## config.mk

```make
export PLATFORM = asap7
export DESIGN_NAME = game_screen_sequencer
export DESIGN_NICKNAME = d
export VERILOG_FILES = /design/src/rtl/contra_screen_pkg.sv /design/src/rtl/frame_tick_gen.sv /design/src/rtl/game_screen_sequencer.sv
export SDC_FILE = /design/constraint.sdc
export NUM_CORES = 1
export LEC_CHECK = 0
export BUFFER_PORTS_ARGS = -buffer_cell BUFx4_ASAP7_75t_R
export CORE_ASPECT_RATIO = 1.4
export CORE_MARGIN = 1.5
export CORE_UTILIZATION = 25
export CORNER = WC
export DETAILED_ROUTE_END_ITERATION = 6
export SKIP_CTS_REPAIR_TIMING = 1
export SLEW_MARGIN = 0
export SYNTH_ARGS = -nofsm -noshare
export SYNTH_HDL_FRONTEND = slang
export SYNTH_SLANG_ARGS = --single-unit
```

## constraint.sdc

```tcl
# times in ps, capacitances in fF
create_clock -name frame_Clk -period 550 [get_ports frame_Clk]
set_clock_uncertainty 20 [all_clocks]
set_input_delay 27.5 -clock frame_Clk [delete_from_list [all_inputs] [get_ports frame_Clk]]
set_output_delay 27.5 -clock frame_Clk [all_outputs]
set_load 5 [all_outputs]
```

## src/rtl/contra_screen_pkg.sv

```systemverilog
// rtl/contra_screen_pkg.sv - screen state codes shared by sequencer, overlay mux and game core
package contra_screen_pkg;

    typedef enum logic [1:0] {
        START = 2'b00,
        PLAY  = 2'b01,
        PAUSE = 2'b10,
        OVER  = 2'b11
    } game_state_t;

    localparam logic [1:0] GS_START = 2'b00;
    localparam logic [1:0] GS_PLAY  = 2'b01;
    localparam logic [1:0] GS_PAUSE = 2'b10;
    localparam logic [1:0] GS_OVER  = 2'b11;

endpackage

```

## src/rtl/frame_tick_gen.sv

```systemverilog
// rtl/frame_tick_gen.sv - one-cycle frame tick on each falling edge of active-low VS
module frame_tick_gen (
    input  logic frame_Clk,
    input  logic Reset_n,
    input  logic VS,
    output logic frameTick
);

    logic vs_d;

    always_ff @(posedge frame_Clk) begin
        if (!Reset_n) begin
            vs_d      <= 1'b1;
            frameTick <= 1'b0;
        end else begin
            vs_d      <= VS;
            frameTick <= vs_d & ~VS;
        end
    end

endmodule

```

## src/rtl/game_screen_sequencer.sv

```systemverilog
// rtl/game_screen_sequencer.sv - title/play/over screen FSM with blink, debounce and restart pulse
// Optional PAUSE state is built when GAME_PAUSE_EN is defined.
module game_screen_sequencer
    import contra_screen_pkg::*;
#(
    parameter int BLINK_FRAMES    = 64,
    parameter int DEBOUNCE_FRAMES = 3,
    parameter int OVER_FRAMES     = 180
) (
    input  logic       frame_Clk,
    input  logic       Reset_n,
    input  logic       VS,
    input  logic       startBtn,
    input  logic       playerDead,
    output logic [1:0] gameState,
    output logic       blinkOn,
    output logic       frameTick,
    output logic       gameRestart
);

    localparam int BW = $clog2(BLINK_FRAMES);
    localparam int DW = $clog2(DEBOUNCE_FRAMES + 1);
    localparam int OW = $clog2(OVER_FRAMES + 1);

    game_state_t   state;
    logic [BW-1:0] blink_cnt;
    logic [DW-1:0] deb_cnt;
    logic          deb_armed;
    logic [OW-1:0] over_cnt;
    logic          press;

    frame_tick_gen u_frame_tick_gen (
        .frame_Clk (frame_Clk),
        .Reset_n   (Reset_n),
        .VS        (VS),
        .frameTick (frameTick)
    );

    // The qualifying sample itself raises press so the state moves on the very next edge.
    assign press     = frameTick & startBtn & deb_armed & (deb_cnt >= DW'(DEBOUNCE_FRAMES - 1));
    assign gameState = state;

    always_ff @(posedge frame_Clk) begin
        if (!Reset_n) begin
            state       <= START;
            blink_cnt   <= '0;
            blinkOn     <= 1'b1;
            deb_cnt     <= '0;
            deb_armed   <= 1'b1;
            over_cnt    <= '0;
            gameRestart <= 1'b0;
        end else begin
            gameRestart <= 1'b0;

            if (frameTick) begin
                if (startBtn) begin
                    if (deb_cnt != DW'(DEBOUNCE_FRAMES))
                        deb_cnt <= deb_cnt + 1'b1;
                    if (press)
                        deb_armed <= 1'b0;
                end else begin
                    deb_cnt   <= '0;
                    deb_armed <= 1'b1;
                end

                if (blink_cnt == BW'(BLINK_FRAMES - 1)) begin
                    blink_cnt <= '0;
                    blinkOn   <= ~blinkOn;
                end else begin
                    blink_cnt <= blink_cnt + 1'b1;
                end
            end

            // Blink restarts from the visible phase on entry to START or OVER.
            case (state)
                START: begin
                    if (press) begin
                        state       <= PLAY;
                        gameRestart <= 1'b1;
                    end
                end
                PLAY: begin
                    if (playerDead) begin
                        state     <= OVER;
                        over_cnt  <= '0;
                        blink_cnt <= '0;
                        blinkOn   <= 1'b1;
                    end
`ifdef GAME_PAUSE_EN
                    else if (press) begin
                        state <= PAUSE;
                    end
`endif
                end
`ifdef GAME_PAUSE_EN
                PAUSE: begin
                    if (press)
                        state <= PLAY;
                end
`endif
                OVER: begin
                    if (press || (frameTick && over_cnt == OW'(OVER_FRAMES - 1))) begin
                        state     <= START;
                        blink_cnt <= '0;
                        blinkOn   <= 1'b1;
                    end else if (frameTick) begin
                        over_cnt <= over_cnt + 1'b1;
                    end
                end
                default: begin
                    state     <= START;
                    blink_cnt <= '0;
                    blinkOn   <= 1'b1;
                end
            endcase
        end
    end

endmodule

```

* Yosys cells after proc, flatten, opt, wreduce, memory -nomap -nowiden *
Cells that the tools add are included.

cells by class
  muxes and demuxes = 23
  equal/unequal tests = 12
  add/sub/neg operators = 3
  reduce and logical (&&, ||, !) cells = 9
  order comparisons = 1
  bitwise logic cells = 6

operators by type and width
  cell                 count
  $mux 6               4
  $mux 8               3
  $pmux 6 s3           1
  $pmux 8 s2           1
  $mux 2               5
  $ne 2x2->1 const B   5
  $add 8x1->8 const B  1
  $eq 8x8->1 const B   1
  $mux 1               7
  $add 6x1->6 const B  1
  $eq 6x6->1 const B   1
  $ne 2x1->1 const B   3
  $pmux 2 s3           1
  $reduce_and 2->1     3
  $and 1x1->1          4
  $reduce_and 4->1     1
  $pmux 1 s3           1
  $reduce_and 3->1     1
  $add 2x1->2 const B  1
  $eq 2x1->1 const B   1
  $eq 2x2->1 const B   1
  $ge 2x2->1 const B   1
  $logic_not 2->1      1
  $not 1->1            2
  3 further kinds      3

storage, ports and cells
  output and inout bits = 5
  logic and storage cells = 63
  register bits = 23

* Logic depth before layout (Yosys ltp) *
Gate-level depths: netlist of the first run.

  depth in word-level cells = 6
  gate-level depth with buffers = 7
  depth with buffers taken out = 6

* Hierarchy *
A second synthesis of the first run with hierarchy kept.

second synthesis, totals
  cells, all modules = 118
  area total of the unflattened synthesis = 15.469 sq um

modules (own cells, without submodules)
  module                 area an instance (sq um)  instances  cells each  seq. area each (sq um)
  game_screen_sequencer  14.551                    1          111         6.124
  frame_tick_gen         0.919                     1          7           0.583

* Worst setup path after synthesis of the first run *
OpenSTA, ideal clock, no wires.

  path type = register to register
  from = reg u_frame_tick_gen.frameTick
  to = reg blinkOn
  data arrival time = 367.0 ps
  data required time = 500.0 ps
  buffers on the path = 1
  cell stages (with the launch flop) = 8
  slack = 133.0 ps
  clock period less this slack = 417.0 ps
  cell sequence = DFFHQNx1 > BUFx6f > OR3x1 > OR2x2 > OR3x1 > OR2x2 > XNOR2x1 > NAND2x2

on the way
  word-level cells in the longest chain between the ends = 6
  elaborated cells on any way between the ends = 9
  those cells by class = 4 x mux; 3 x bitwise; 2 x reduce/logical

ends and longest elaborated chain
  item                       line                          source
  start: declaration         frame_tick_gen.sv:6           output logic frameTick
  start signal: assignment   frame_tick_gen.sv:17          frameTick <= vs_d & ~VS;
  $and 1x1->1 (3 in series)  game_screen_sequencer.sv:40   assign press = frameTick & startBtn & deb_armed & (deb_cnt >= DW'(DEBOUNCE_FRAMES - 1));
  $logic_or 1x1->1           game_screen_sequencer.sv:102  if (press || (frameTick && over_cnt == OW'(OVER_FRAMES - 1))) begin
  $mux 1                     game_screen_sequencer.sv:102
  $pmux 1 s3 *               game_screen_sequencer.sv:75   case (state)
  end signal: assignment     game_screen_sequencer.sv:68   blinkOn <= ~blinkOn;
  end: declaration           game_screen_sequencer.sv:16   output logic blinkOn,

Mark *: on every way between the ends. The rest lies on a longest branch, timed or not.
A chain may end at the register's enable or synchronous reset.

* Worst setup path after layout of the first run *
  from = reg u_frame_tick_gen.frameTick
  to = reg over_cnt[1]

on the way
  word-level cells in the longest chain between the ends = 6
  elaborated cells on any way between the ends = 8
  those cells by class = 2 x eq/ne; 3 x bitwise; 3 x reduce/logical

ends and longest elaborated chain
  item                                 line                          source
  $and 1x1->1 (3 in series)            game_screen_sequencer.sv:40
  $logic_or 1x1->1                     game_screen_sequencer.sv:102
  $ne 2x2->1 (no source line)          n/a
  $reduce_and 4->1 (no source line) *  n/a
  end signal: assignment               game_screen_sequencer.sv:107  over_cnt <= over_cnt + 1'b1;
  end: declaration                     game_screen_sequencer.sv:29   logic [OW-1:0] over_cnt;

Marks and branches as above.

==> results.toml, run 1 <==
[setup_path]
rrSetupSlack_ps = 86
reg2reg_to = "over_cnt[1]"
r2r_start = "u_frame_tick_gen.frameTick"
critPathMaxFanout = 10
cp.arrival_ps = 497
slowest_delay_ps = 141
endpoint_kind = "flip-flop"
path_class = "flip-flop to flip-flop"
path_cells = "NOR2x1, AND3x1, OA21x2, OR3x1, XOR2x2, AND2x2"
rr_worst_depth = 6
cpMaxStageDelayCell = "DFFHQNx1"
critPathLaunchType = "flip-flop"
crit_required_ps = 583

[synth]
synth_ff_type = "DFFHQNx1"
synth_fp_nets = 124
synthDistinctLibCells = 23
ys_warn_count = 1
syn_area_um2 = 15.4
async_flop_share = 0
synth_commonest_cells = "DFFHQNx1, INVx1, AND3x1"
synth_top_area_share = 0.436
seq_area_frac_synth = 0.436
synthTopCellsByArea = "DFFHQNx1, AND3x1, OA21x2"
avgSynthCellArea_um2 = 0.129
synth_largest_area_cell = "DFFHQNx1"
synth_most_common_cell = "DFFHQNx1"
synth-seq-cells = 23
synth_cells = 119

[clocking]
max-clock-path-buffers = 2
cts_buffers = 3
h-tree-depth = 1
cts_tree = "done"
numClockSinks = 23
insertion_delay_ps = 71
cts_root_buf = "BUFx2"
path_clk_slew_ps = 57

[grt]
grt_pass1_wl_um = 398
grt_pass1_vias = 949
grt_max_degree = 13
overflow = 0
grtUsageTotal = 0.0262

[sta]
period_share = 0.844
setup_viol = 0
max_slew.worst_pin.slew_ps = 132
relSlewSlack = 0.587
finalHoldViolCount = 0
setup-tns-final_ps = 0
min_period_ps = 464
grt_setup_unrepaired = "false"
slew_violations = 0
fmax_ghz = 2.15

[floorplanning]
fp.dieH_um = 12.3
dieArea_um2 = 118
num_rows = 33
die_w_um = 9.63
start_util = 0.262
io_pins = 10
core_um2 = 58.7

[power_and_ir_drop]
p_per_area_mw_per_mm2 = 3260
power_leakage_uw = 0.227
ir_drop_v = 0.000791

[layout]
syn_to_final_growth_pct = 21.3
diodes = 0
final_util = 0.318
nNetsFinal = 141
drive_gt1_frac = 0.333

[placement]
dp_hpwl_um = 188
numPortBuffers = 9
gp_congestion = 0.488

[status]
run_status = "finished clean"

[detailed_routing]
finalWirelength_um = 231
dr.pass1.iters = 2
wl_per_cell_um = 1.15
drtAntennaViolNets = 0
vias = 990
viasPerCell = 4.93
drc = 0
drt_iter0_markers = 5

[hold_path]
hold_depth = 4
hold_path_class = "input pin to flip-flop"
worstHoldStart = "startBtn"
holdPathEnd = "deb_armed"

[flow_run]
cap_violations = 0
[critical path: cells and delay by family (launching register included)]
kind,cells,cell delay (ps)
DFF,1,141
AOI/OAI and AO/OA,1,51
and+or+nand+nor,4,180
xor gates and xnor gates,1,53
[flip-flops by register name, summed over array words and instances (netlist names)]
register / count
gameState: 2
u_frame_tick_gen.frameTick: 1
u_frame_tick_gen.vs_d: 1
blinkOn: 1
over_cnt: 8
deb_cnt: 2
blink_cnt: 6
deb_armed: 1
gameRestart: 1
[metrics by stage]
stage                     total power (µW)  area, µm²  hold slack, ps  std cells  setup WS [ps]
final                                 60.8       18.7            4.20        201           85.7
after global routing                  62.4       18.7            1.65        201           68.5
after global placement                45.0       18.0            52.0        192            101
after detailed placement              45.1       18.0            51.7        192           94.4
after floorplan                       44.2       15.4            13.0        119            133
after CTS                             60.8       18.3           -34.2        196           85.9
[area by class of cell]
class                   count  area [µm²]
inverters                  14       0.612
clock buffers               4       0.292
repair buffers             14        1.28
multi-input cells          80        7.84
flip-flops and latches     23        6.71
fillers                   291        40.0
well taps                  66        1.92
[metal layers]
| metal | track usage | wire length [µm] | vias up |
|---|---|---|---|
| M1 | - | - | 424 |
| M2 | 0.0529 | 90 | 528 |
| M3 | 0.0525 | 119 | 30 |
| M4 | 0.00991 | 14 | 8 |
| M5 | 0.0126 | 8 | 0 |
| M6 | 0 | 0 | 0 |
| M7 | 0 | 0 | - |
[cells in the final DEF (no fill, tap or decap)]
cell / count
AO21x1: 5
OR4x1: 2
AND4x1: 1
NAND2x2: 1
BUFx2: 9
INVx1: 14
DFFHQNx1: 23
NAND2x1: 7
AOI21x1: 1
OA21x2: 9
OR2x2: 5
BUFx4: 9
AND5x1: 1
XNOR2x1: 1
AND3x1: 12
AND2x2: 7
XOR2x2: 2
NOR2x1: 9
XNOR2x2: 1
OR3x1: 9
OA211x2: 2
NOR3x1: 1
OAI21x1: 4
[cell families after synthesis]
| group | Yosys count | share of synthesized area |
|---|---|---|
| AND/OR/NAND/NOR | 55 | 0.326 |
| flip-flops | 23 | 0.436 |
| AO/OA/AOI/OAI | 21 | 0.141 |
| buffers and inverters | 16 | 0.0540 |
| XOR/XNOR | 4 | 0.0427 |
[worst max path at each step]
stage	startpoint	to	cells after the start
after detailed placement	u_frame_tick_gen.frameTick	over_cnt[1]	6
after CTS	u_frame_tick_gen.frameTick	over_cnt[1]	6
after global placement	u_frame_tick_gen.frameTick	over_cnt[1]	6
final	u_frame_tick_gen.frameTick	over_cnt[1]	6
after floorplan	u_frame_tick_gen.frameTick	blinkOn	7
after global routing	u_frame_tick_gen.frameTick	over_cnt[1]	6
[power breakdown]
| part | switching (µW) | total [µW] | leakage, µW | internal [µW] |
|---|---|---|---|---|
| sequential | 0.603 | 39.9 | 0.0607 | 39.2 |
| combinational | 1.72 | 3.96 | 0.163 | 2.08 |
| clock | 11.2 | 17.0 | 0.00377 | 5.78 |
| total | 13.5 | 60.8 | 0.227 | 47.1 |
Power figures use the tool's default switching activity.
==> run 2: changes to the inputs <==
Settings changed: ABC_AREA set to 1.
Clock period 550 ps to 390 ps, I/O delays scaled along.
==> results.toml, run 2 <==
[status]
run_status = "finished clean"

[layout]
regMostFlops = "over_cnt"
syn_to_final_growth_pct = 33.5
reg_top3 = "over_cnt (8), blink_cnt (6)"
largest_reg_flops = 8
mostFrequentLayoutCells = "BUFx2, DFFHQNx1, INVx1"
final_common_cell = "BUFx2"
final_cell_area_um2 = 23.7
diodes = 0
drive_gt1_frac = 0.417
n_fill_cell = 341
nNetsFinal = 181

[floorplanning]
io_pins = 10
start_util = 0.258
die_w_um = 10.1
core_um2 = 68.8
num_rows = 36
dieArea_um2 = 131
fp.dieH_um = 13.0

[placement]
dp_hpwl_um = 210
placed_area_um2 = 22.4
gp_congestion = 0.498
numPortBuffers = 9

[synth]
synthDistinctLibCells = 25
seq_area_frac_synth = 0.378
synth_top_area_share = 0.378
syn_area_um2 = 17.8
synth_most_common_cell = "DFFHQNx1"
synth_fp_nets = 144
synthTopCellsByArea = "DFFHQNx1, XOR2x2, NAND2x1"
avgSynthCellArea_um2 = 0.128
synth_largest_area_cell = "DFFHQNx1"
synth_cells = 139
synth_commonest_cells = "DFFHQNx1, INVx1, NAND2x1, NOR2x1, AND2x2"
ys_warn_count = 1
synth_ff_type = "DFFHQNx1"
async_flop_share = 0
synth-seq-cells = 23

[sta]
relSlewSlack = 0.737
period_share = 0.996
min_period_ps = 388
grt_setup_unrepaired = "true"
slew_violations = 0
max_slew.worst_pin.slew_ps = 84.1
finalHoldViolCount = 0
setup_viol = 0
fmax_ghz = 2.58

[detailed_routing]
vias = 1112
wl_m4_um = 13
wl_m3_um = 133
drtAntennaViolNets = 0
dr.pass1.iters = 2
wl_m2_um = 114
wl_per_cell_um = 1.06
drc = 0
viasPerCell = 4.50
drt_iter0_markers = 4
finalWirelength_um = 263

[setup_path]
endpoint_kind = "flip-flop"
critPathLaunchType = "flip-flop"
r2r_start = "u_frame_tick_gen.frameTick"
rr_worst_depth = 10
crit_path_end = "over_cnt[4]"
path_class = "flip-flop to flip-flop"
rrSetupSlack_ps = 2
critPathMaxFanout = 5
crit_required_ps = 422
cp.arrival_ps = 420
crit_start = "u_frame_tick_gen.frameTick"
reg2reg_to = "over_cnt[4]"

[hold_path]
hold_path_class = "input pin to flip-flop"

[clocking]
cts_root_buf = "BUFx2"
max-clock-path-buffers = 2
insertion_delay_ps = 73
cts_buffers = 3
cts_tree = "done"
numClockSinks = 23
path_clk_slew_ps = 64
h-tree-depth = 1

[grt]
grt_pass1_wl_um = 435
grtUsageTotal = 0.0257
grt_pass1_vias = 1106
overflow = 0
grt_max_degree = 14

[power_and_ir_drop]
total_power_uw = 96.0
p_per_area_mw_per_mm2 = 4050
power_leakage_uw = 0.323
ir_drop_v = 0.00138

[flow_run]
cap_violations = 0
run 2: worst min path at each step:
stage | startpoint | endpoint | slack (ps) | depth (start not counted)
6_report | VS | u_frame_tick_gen.frameTick | 6 | 5
3_5_place_dp | Reset_n | gameState[1] | 48 | 2
3_3_place_gp | Reset_n | gameState[1] | 47 | 2
5_1_grt | VS | u_frame_tick_gen.frameTick | 7 | 5
2_1_floorplan | Reset_n | gameRestart | 3 | 1
4_1_cts | Reset_n | gameState[1] | -44 | 2
run 2: layout make-up:
type                       instances  area (µm²)  share of cell area
multi-input combinational         89        10.3               0.436
sequential                        23        6.71               0.283
timing repair buffer              34        2.89               0.122
tap                               72        2.10              0.0886
inverter                          25        1.25              0.0529
clock buffer                       4       0.423              0.0178
run 2: metal layers:
metal	share of wire	vias to the layer above	track usage
M1	-	500	-
M2	0.43	581	0.0544
M3	0.51	28	0.0529
M4	0.049	3	0.00941
M5	0.0076	0	0.00765
M6	0	0	0
M7	0	-	0
run 2: logic make-up after synthesis:
group | Yosys count | synth area share
compound gates | 20 | 0.127
flops | 23 | 0.378
xor+xnor | 11 | 0.0993
simple gates | 58 | 0.319
buf+inv | 27 | 0.0764
run 2: worst max-delay path, stage by stage, from the launching register on:
cell and delay (ps):
DFFHQNx1 93, BUFx6f 38, INVx5 12, NAND2x2 12, OR2x6 42, OAI21x1 21, AOI21x1 36, BUFx6f 44
INVx6 17, NAND2x2 13, AOI21x1 17
run 2: stage by stage:
step / setup slack [ps] / hold slack (ps) / std cells / setup TNS (ps) / util
final: 1.67 / 6.45 / 247 / 0 / 0.345
after global routing: -7.11 / 7.01 / 247 / -25.4 / 0.345
after CTS: -11.3 / -43.7 / 237 / -30.9 / 0.332
after detailed placement: 1.06 / 47.7 / 233 / 0 / 0.326
after global placement: 4.28 / 47.3 / 233 / 0 / 0.326
after floorplan: -48.1 / 3.38 / 139 / -337 / -
run 2: power by group:
part | switching [µW] | internal (µW) | leakage, µW
clock network | 17.2 | 14.7 | 0.00707
registers | 0.402 | 55.5 | 0.0608
logic | 3.76 | 4.16 | 0.255
==> run 3: changes to the inputs <==
Settings changed: ABC_AREA 1 to not set.
==> results.toml, run 3 (synthesis gave the netlist of run 1 again) <==
[status]
run_status = "complete, but fails checks"
violations = "setup timing"

[flow_run]
cap_violations = 0

[setup_path]
r2r_start = "u_frame_tick_gen.frameTick"
slowest_delay_ps = 92
reg2reg_to = "over_cnt[5]"
endpoint_kind = "flip-flop"
path_class = "flip-flop to flip-flop"
path_cells = "BUFx6f, NOR2x1, AND5x1, OA21x2, BUFx3, NOR3x1, XNOR2x2, AND2x2"
crit_required_ps = 430
cp.arrival_ps = 457
rrSetupSlack_ps = -26
cpMaxStageDelayCell = "DFFHQNx1"
critPathMaxFanout = 6
rr_worst_depth = 8
crit_start = "u_frame_tick_gen.frameTick"
critPathLaunchType = "flip-flop"

[placement]
gp_congestion = 0.489
numPortBuffers = 9
dp_hpwl_um = 209
place_inst = 214

[detailed_routing]
wl_m4_um = 13
viasPerCell = 5.03
vias = 1166
drtAntennaViolNets = 0
wl_m3_um = 152
drc = 0
wl_m2_um = 104
drt_iter0_markers = 16
dr.pass1.iters = 2
finalWirelength_um = 280
wl_per_cell_um = 1.21

[floorplanning]
num_rows = 33
dieArea_um2 = 118
core_um2 = 58.7
die_w_um = 9.63
fp.dieH_um = 12.3
start_util = 0.262
io_pins = 10

[layout]
drive_gt1_frac = 0.464
n_fill_cell = 295
reg_top3 = "over_cnt (8), blink_cnt (6)"
syn_to_final_growth_pct = 37.8
final_common_cell = "BUFx2"
largest_reg_flops = 8
diodes = 0
regMostFlops = "over_cnt"
nNetsFinal = 172
mostFrequentLayoutCells = "BUFx2, DFFHQNx1, INVx1"
final_cells = 232

[clocking]
h-tree-depth = 1
numClockSinks = 23
max-clock-path-buffers = 2
cts_root_buf = "BUFx2"
path_clk_slew_ps = 62
cts_buffers = 3
insertion_delay_ps = 73
cts_tree = "done"

[sta]
fmax_ghz = 2.40
grt_setup_unrepaired = "true"
finalHoldViolCount = 0
period_share = 1.07
relSlewSlack = 0.762
setup_viol = 5
min_period_ps = 416
slew_violations = 0
fin_ws_ps = -26.3
max_slew.worst_pin.slew_ps = 76.3
setup-tns-final_ps = -72.2
hold-worst-slack_ps = 7.34

[hold_path]
holdPathEnd = "blinkOn"
worstHoldStart = "playerDead"
hold_depth = 4
hold_path_class = "input pin to flip-flop"

[grt]
grt_pass1_wl_um = 449
grt_pass1_vias = 1117
overflow = 0
grtUsageTotal = 0.0292
grt_max_degree = 14

[power_and_ir_drop]
p_per_area_mw_per_mm2 = 4480
power_leakage_uw = 0.282
total_power_uw = 94.9
ir_drop_v = 0.00109
==> run 3: how the worst max path moves through the flow <==
stage	endpoint	slack, ps	cells past startpoint
floorplan	blinkOn	-25	7
global placement	over_cnt[5]	-24	8
detailed placement	over_cnt[5]	-27	8
CTS	over_cnt[5]	-31	8
global route	over_cnt[5]	-34	8
finish	over_cnt[5]	-26	8
==> run 3: layout make-up <==
type	instances	area, µm²	area share
well taps	66	1.92	0.0908
flip-flops and latches	23	6.71	0.316
multi-input cells	80	7.86	0.371
clock buffers	4	0.423	0.0199
repair buffers	45	3.67	0.173
inverters	14	0.612	0.0289
==> run 3: power breakdown <==
part / total (µW) / switching (µW) / internal (µW)
Sequential: 55.8 / 0.369 / 55.3
Combinational: 7.71 / 3.31 / 4.18
Clock: 31.4 / 16.8 / 14.7
==> run 3: metrics by stage <==
| stage | worst slack [ps] | instance area (µm²) | util |
|---|---|---|---|
| 3_3_place_gp | -24.1 | 19.7 | 0.336 |
| 5_1_grt | -34.3 | 21.2 | 0.361 |
| 2_1_floorplan | -24.9 | 15.4 | - |
| 4_1_cts | -31.4 | 20.2 | 0.344 |
| 6_report | -26.3 | 21.2 | 0.361 |
| 3_5_place_dp | -26.6 | 19.7 | 0.336 |
==> run 3: critical path, delay by kind of cell (launching register included) <==
kind,cells,cell delay (ps)
buffers and inverters,2,67
AOI/OAI and AO/OA,1,47
xor gates and xnor gates,1,48
DFF,1,92
and+or+nand+nor,4,129
==> run 3: per-layer routing <==
metal | GRT usage | part of all wire | vias to the layer above
M7 | 0 | 0 | -
M6 | 0 | 0 | 0
M5 | 0.0133 | 0.032 | 0
M4 | 0.00850 | 0.046 | 9
M3 | 0.0621 | 0.54 | 47
M2 | 0.0577 | 0.37 | 623
M1 | - | - | 487
